**config.mk**
```make
export PLATFORM = asap7
export DESIGN_NAME = mult_pipeline
export DESIGN_NICKNAME = d
export VERILOG_FILES = /design/src/rtl/mult_pipeline.sv
export SDC_FILE = /design/constraint.sdc
export NUM_CORES = 2
export LEC_CHECK = 0
export BUFFER_PORTS_ARGS = -buffer_cell BUFx2_ASAP7_75t_R
export CAP_MARGIN = 10
export CORE_MARGIN = 1.5
export CORE_UTILIZATION = 60
export CORNER = BC
export CTS_CLUSTER_DIAMETER = 30
export DETAILED_ROUTE_END_ITERATION = 6
export PLACE_DENSITY = 0.91
export SLEW_MARGIN = 20
export SYNTH_ARGS = -nofsm -noshare
export SYNTH_HDL_FRONTEND = slang
export SYNTH_SLANG_ARGS = --single-unit
```
**constraint.sdc**
```tcl
# times in ps, capacitances in fF
create_clock -name clk_i -period 1570 [get_ports clk_i]
set_input_delay 471 -clock clk_i [delete_from_list [all_inputs] [get_ports clk_i]]
set_output_delay 471 -clock clk_i [all_outputs]
set_load 0.5 [all_outputs]
```
**src/rtl/mult_pipeline.sv**
```systemverilog
// Five-stage pipelined RV32M multiplier (MUL/MULH/MULHSU/MULHU).
// Never stalls; in-flight destinations are exported for hazard detection.
module mult_pipeline (
  input  logic        clk_i,
  input  logic        rsn_i,
  input  logic        kill_i,
  input  logic        mult_valid_i,
  input  logic [31:0] mult_rs1_data_i,
  input  logic [31:0] mult_rs2_data_i,
  input  logic [4:0]  mult_write_addr_i,
  input  logic [31:0] mult_instruction_i,
  input  logic [31:0] mult_pc_i,
  output logic [31:0] mult5_int_write_data_o,
  output logic [4:0]  mult5_write_addr_o,
  output logic        mult5_int_write_enable_o,
  output logic [31:0] mult5_instruction_o,
  output logic [31:0] mult5_pc_o,
  output logic [4:0]  mult_pend_valid_o,
  output logic [24:0] mult_pend_addr_o
);

  logic [4:0]  vld;
  logic [4:0]  addr  [5];
  logic [31:0] instr [5];
  logic [31:0] pc    [5];

  logic [32:0] a1, b1, a2;
  logic [16:0] bhi2;
  logic [49:0] pp_lo2, pp_lo3;
  logic [47:0] pp_hi3;
  logic [63:0] prod4;
  logic [31:0] res5;

  logic        accept;
  logic [1:0]  func;
  logic        a_sgn, b_sgn;
  logic [49:0] pp_lo_c;
  logic [47:0] pp_hi_c;
  logic [63:0] prod_c;
  logic [31:0] res_c;

  assign func   = mult_instruction_i[13:12];
  assign accept = mult_valid_i
                & (mult_instruction_i[6:0]   == 7'b0110011)
                & (mult_instruction_i[31:25] == 7'b0000001)
                & ~mult_instruction_i[14];
  assign a_sgn  = (func != 2'b11);
  assign b_sgn  = ~func[1];

  // Product split on B: low 16 bits (unsigned) in M2, high 17 bits (signed) in M3.
  assign pp_lo_c = {{17{a1[32]}}, a1} * {34'b0, b1[15:0]};
  assign pp_hi_c = {{15{a2[32]}}, a2} * {{31{bhi2[16]}}, bhi2};
  assign prod_c  = {{14{pp_lo3[49]}}, pp_lo3} + {pp_hi3, 16'b0};
  assign res_c   = (instr[3][13:12] == 2'b00) ? prod4[31:0] : prod4[63:32];

  // Only M1 is gated: bubbles hold all-zero fields, so later stages just copy.
  always_ff @(posedge clk_i or negedge rsn_i) begin
    if (!rsn_i) begin
      vld <= '0;
      for (int i = 0; i < 5; i++) begin
        addr[i]  <= '0;
        instr[i] <= '0;
        pc[i]    <= '0;
      end
      a1 <= '0; b1 <= '0; a2 <= '0; bhi2 <= '0;
      pp_lo2 <= '0; pp_lo3 <= '0; pp_hi3 <= '0; prod4 <= '0; res5 <= '0;
    end else if (kill_i) begin
      vld <= '0;
      for (int i = 0; i < 5; i++) begin
        addr[i]  <= '0;
        instr[i] <= '0;
        pc[i]    <= '0;
      end
      a1 <= '0; b1 <= '0; a2 <= '0; bhi2 <= '0;
      pp_lo2 <= '0; pp_lo3 <= '0; pp_hi3 <= '0; prod4 <= '0; res5 <= '0;
    end else begin
      vld      <= {vld[3:0], accept};
      addr[0]  <= accept ? mult_write_addr_i : '0;
      instr[0] <= accept ? mult_instruction_i : '0;
      pc[0]    <= accept ? mult_pc_i : '0;
      a1       <= accept ? {a_sgn & mult_rs1_data_i[31], mult_rs1_data_i} : '0;
      b1       <= accept ? {b_sgn & mult_rs2_data_i[31], mult_rs2_data_i} : '0;
      for (int i = 1; i < 5; i++) begin
        addr[i]  <= addr[i-1];
        instr[i] <= instr[i-1];
        pc[i]    <= pc[i-1];
      end
      a2     <= a1;
      bhi2   <= b1[32:16];
      pp_lo2 <= pp_lo_c;
      pp_lo3 <= pp_lo2;
      pp_hi3 <= pp_hi_c;
      prod4  <= prod_c;
      res5   <= res_c;
    end
  end

  assign mult5_int_write_data_o   = res5;
  assign mult5_write_addr_o       = addr[4];
  assign mult5_int_write_enable_o = vld[4];
  assign mult5_instruction_o      = instr[4];
  assign mult5_pc_o               = pc[4];
  assign mult_pend_valid_o        = vld;
  assign mult_pend_addr_o         = {addr[4], addr[3], addr[2], addr[1], addr[0]};

endmodule

```
# After elaboration in Yosys (flattened, before gate mapping)
# Cells that the tools add are included.
# Widths: inputs -> output; s select.
dict set report totals {
  regBits 710
  input_bits 137
  output_inout_bits 132
  word_cells 58
}
dict set report op_classes {
  addsub 1
  mul 2
  eq_ne 3
  muxes 19
  bitwise_logic 7
  n_reduce_logical 1
}
# operator n
set op_table {}
lappend op_table {{$mux 160} 2}
lappend op_table {{$mux 33} 5}
lappend op_table {{$mux 32} 4}
lappend op_table {{$mux 50} 2}
lappend op_table {{$add 64x64->64} 1}
lappend op_table {{$mux 64} 1}
lappend op_table {{$mul 33x17->50} 1}
lappend op_table {{$mul 33x17->48} 1}
lappend op_table {{$mux 48} 1}
lappend op_table {{$mux 25} 1}
lappend op_table {{$mux 17} 1}
lappend op_table {{$mux 5} 2}
lappend op_table {{$eq 7x1->1 const B} 1}
lappend op_table {{$eq 7x6->1 const B} 1}
lappend op_table {{$and 1x1->1} 5}
lappend op_table {{$logic_not 2->1} 1}
lappend op_table {{$ne 2x2->1 const B} 1}
lappend op_table {{$not 1->1} 2}

# Logic depth before layout (Yosys ltp)
dict set report logic_depth {
  word_depth 6
  depth_mapped 27
}

# Worst setup path after synthesis
# Ideal clock, no wire load.
dict set report synth_timing {
  path_kind {register -> register}
  start {register a2[2]}
  end {register pp_hi3[45]}
  arrival_ps 688.7
  required_time_ps 1555.4
  path_slack_ps 866.7
  path_stages_with_launch 27
  cell_sequence {DFFASRHQNx1 BUFx2 BUFx2 BUFx2 NOR2x1 FAx1 XNOR2x2 OR3x1 BUFx3 INVx1 FAx1 INVx1 OAI21x1 OR2x2 INVx1 FAx1 INVx1 OR2x2 AO31x2 OA211x2 AO221x1 AO211x2 AO32x1 AO31x2 AO221x1 XOR2x2 AND2x2}
}
dict set report synth_between {
  elab_chain_cells 2
}
# item line
set synth_lines {}
lappend synth_lines {{start, declared} 27} ;# logic [32:0] a1, b1, a2;
lappend synth_lines {{start signal, assigned} 65} ;# a1 <= '0; b1 <= '0; a2 <= '0; bhi2 <= '0;
lappend synth_lines {{start signal, assigned} 74} ;# a1 <= '0; b1 <= '0; a2 <= '0; bhi2 <= '0;
lappend synth_lines {{start signal, assigned} 88} ;# a2 <= a1;
lappend synth_lines {{$mul 33x17->48} 52} ;# assign pp_hi_c = {{15{a2[32]}}, a2} * {{31{bhi2[16]}}, bhi2};
lappend synth_lines {{$mux 48} 67} ;# end else if (kill_i) begin
lappend synth_lines {{end signal, assigned} 92} ;# pp_hi3 <= pp_hi_c;
lappend synth_lines {{end, declared} 30} ;# logic [47:0] pp_hi3;
# Every way passes these cells.

# Worst setup path in the final report
dict set report layout_timing {
  start {input kill_i}
  end {register pc[68] (netlist bit)}
}
dict set report layout_between {
  elab_chain_cells 1
}
# item line
set layout_lines {}
lappend layout_lines {{start, declared} 6} ;# input logic kill_i,
lappend layout_lines {{$mux 160} 67}
lappend layout_lines {{end signal, assigned by index} 86} ;# pc[i] <= pc[i-1];
lappend layout_lines {{end, declared} 25} ;# logic [31:0] pc [5];
# Every way passes these cells.

==> results.toml <==
[detailed_routing]
wl_m3_mm = 9.380
viasPerCell = 6.768
routed_wl_mm = 16.99
wl_per_cell_um = 2.059
drt-m2-wl_mm = 4.588
ant_nets = 0
drtIter0Drc = 1507
route.m4.wl_mm = 2.447
drc = 0
first_pass_iters = 5
top_layer = "M7"
vias = 55860

[cells_and_area]
fin_area_um2 = 949.3
area_growth_pct = 5.302
nNetsFinal = 8982
drive_gt1_frac = 0.2276
diodes = 0
mostFrequentLayoutCell = "INVx1"
final_cell_mix = "1,937 x INVx1, 1,387 x NOR2x1, 975 x FAx1, 639 x DFFASRHQNx1, 639 x TIEHIx1"

[clock_network]
cts_setup_buffers = 0
clk_path_buf_depth = 3
cts_tree = "done"
cts_buffers = 34
cts_hold_buf = 0
cts_sinks = 639
clk_pin_slew_ps = 18
ctsRootBufferMaster = "BUFx8"
clk-insertion-delay-late_ps = 83
ctsResizeCount = 0
htreeDepth = 2

[synth]
yosys.area_share.adder = 0.2423
synth_comb_area_leader = "adder cells"
yosysWarnings = 1
avgSynthCellArea_um2 = 0.1231
yosys_most_used_dff = "DFFASRHQNx1"
synth_compound_area_frac = 0.04763
synth_cell_types = 49
synth-seq-cells = 639
syn_area_um2 = 901.5
ys_seq_area_frac = 0.2687
synth_cells = 7322
synth-xor-area-share = 0.08101
synth_simple_gate_area_frac = 0.2296
synthArstFlopShare = 1.000
yosys.area.top_type = "DFFASRHQNx1"
synth_area_leaders = "DFFASRHQNx1 27%, FAx1 22%, NOR2x1 13%"
yosysTopAreaCellShare = 0.2687

[floorplanning]
rows = 143
ios = 269
fp.dieArea_um2 = 1744
start_util = 0.6030
die_y_um = 41.76
core_area_um2 = 1495
die_w_um = 41.76

[placement]
place_hpwl_mm = 13.47
gp_congestion = 0.6190
dpl_cell_area_um2 = 931.4
numPortBuffers = 268

[worst_setup_path]
r2r_cells = 22
cp_max_fo = 80
start_kind = "input port"
arrival_ps = 895
critPathTopFamily = "buffers and inverters"
setup.worst_path.end_class = "register"
crit_top_cell = "BUFx6f"
timing.rr.start = "a2[2]$_DFF_PN0_"
reg2reg_to = "pp_hi3[45]$_DFF_PN0_"
crit_path_top_delay_cell = "BUFx3"
crit_required_ps = 1629
critPathBufInv = 6
crit_path_cell_trace = "BUFx8 > BUFx6f > BUFx6f > BUFx16f > BUFx6f > BUFx3 > NOR2x1"
criticalPathCategory = "in2reg"
slowest_delay_ps = 85
r2r_slack_ps = 778

[global_routing]
grt_max_degree = 117
grt_pass1_wl_mm = 27.68
first_global_vias = 56690
track_usage = 0.1191
grt.overflow.total = 0

[timing]
period_minus_slack_ps = 835.7
hold_violations = 0
drv_slew = 0
relSlewSlack = 0.1690
worst_pin_slew_ps = 265.9
rsz0062_at_grt = "false"
max_clock_freq_ghz = 1.197
setup_violations = 0
fin_setup_tns_ps = 0
fin_crit_sh = 0.5323
finClkSkew_ps = 13.42

[pwr]
vdd.ir_drop.worst_v = 0.0009638
p_leak_nw = 571.2
p_per_area_nw_per_um2 = 890.0

[run]
max-cap-violations = 0

[hold_path]
hold-path-cell-count = 1
worstHoldPathType = "reg2reg"
hold_end = "prod4[9]$_DFF_PN0_"
hold_start = "pp_lo3[9]$_DFF_PN0_"

[status]
outcome = "finished, final reports clean"
[per-stage QoR]
stage                     worst slack [ps]  instances  power, mW  utilization  hold WS (ps)
after floorplan                      866.7       7960     0.3665            -         32.61
after global placement               737.9       8186     0.3861       0.6230         32.61
after detailed placement             732.2       8186     0.3864       0.6230         32.90
after CTS                            792.3       8247     0.8452       0.6337         25.76
after global routing                 749.5       8253     0.8674       0.6350         26.64
final                                734.3       8253     0.8449       0.6350         25.04
[Yosys cell counts, types with 3 or more instances]
cell type    number
NOR3x1            3
XNOR2x1           4
AOI21x1          24
AND3x1           55
XNOR2x2         269
DFFASRHQNx1     639
OA21x2          107
BUFx2           436
AO31x2            6
OR5x1             4
NAND2x1         114
AND4x1           14
AO221x1          13
AO22x1            7
AO32x1            4
MAJx2           148
AO211x2           5
OAI21x1          58
OR3x1            91
OR2x2           262
AND2x2          357
AND5x1           11
BUFx3             6
FAx1            975
OR4x1            31
BUFx6f            4
AO21x1           78
OA211x2          55
INVx1          1938
OA22x2            4
NOR2x1         1387
NAND3x1           5
OA31x2            4
NOR2x2            3
OA222x2           3
XOR2x2          182
[report_power, final]
part	switching, mW	internal, mW
Combinational	0.0405	0.00991
Clock	0.237	0.229
Sequential	0.0000755	0.329
[worst register-to-register path, stage delays in order, from the launching register on]
cell	delay [ps]
DFFASRHQNx1	114
NOR2x1	34
FAx1	89
XNOR2x2	36
OR3x1	37
INVx1	19
FAx1	40
INVx1	17
OAI21x1	12
OR2x2	18
INVx1	8
FAx1	87
INVx1	38
OR2x2	24
AO31x2	16
OA211x2	19
AO221x1	24
AO211x2	30
AO32x1	28
AO31x2	22
AO221x1	21
XOR2x2	25
AND2x2	14
[metal layers]
metal	GRT usage	vias up
M7	0.0008818	-
M6	0	8
M5	0.02361	16
M4	0.03402	544
M3	0.2698	4521
M2	0.2512	31700
M1	-	19070
[worst max-delay path by stage]
stage / start / to / slack (ps) / cells after the start
5_1_grt: kill_i / pc[45]$_DFF_PN0_ / 750 / 7
3_5_place_dp: kill_i / pc[67]$_DFF_PN0_ / 732 / 6
6_report: kill_i / pc[68]$_DFF_PN0_ / 734 / 7
4_1_cts: a2[2]$_DFF_PN0_ / pp_hi3[45]$_DFF_PN0_ / 792 / 22
2_1_floorplan: a2[2]$_DFF_PN0_ / pp_hi3[45]$_DFF_PN0_ / 867 / 26
3_3_place_gp: kill_i / mult5_pc_o[4]$_DFF_PN0_ / 738 / 6
[state kept, by name (all words and copies together), names as in the netlist]
register	cells
pp_hi3	48
pc	128
prod4	64
pp_lo3	50
pp_lo2	50
mult5_pc_o	32
mult_pend_addr_o	20
mult5_write_addr_o	5
b1	33
a1	33
instr	75
bhi2	17
a2	33
mult5_instruction_o	19
mult5_int_write_data_o	32
[area by class of cell]
type	instances	area, um2
Tap cell	358	10.44
Clock inverter	17	4.053
Sequential cell	639	242.2
Multi-Input combinational cell	4296	541.5
Fill cell	6278	545.6
Tie cell	640	27.99
Timing Repair Buffer	321	26.36
Inverter	1938	84.80
Clock buffer	44	11.94
[cells by family (layout without fill, tap and decap cells)]
family / Yosys count / in the layout
other: 2 / 640
DFF: 639 / 639
buffers and inverters: 2385 / 2320
xor gates and xnor gates: 455 / 455
and+or+nand+nor: 2341 / 2341
AOI/OAI and AO/OA: 377 / 377
adders and majority gates: 1123 / 1123
(Power assumes the default switching activity.)
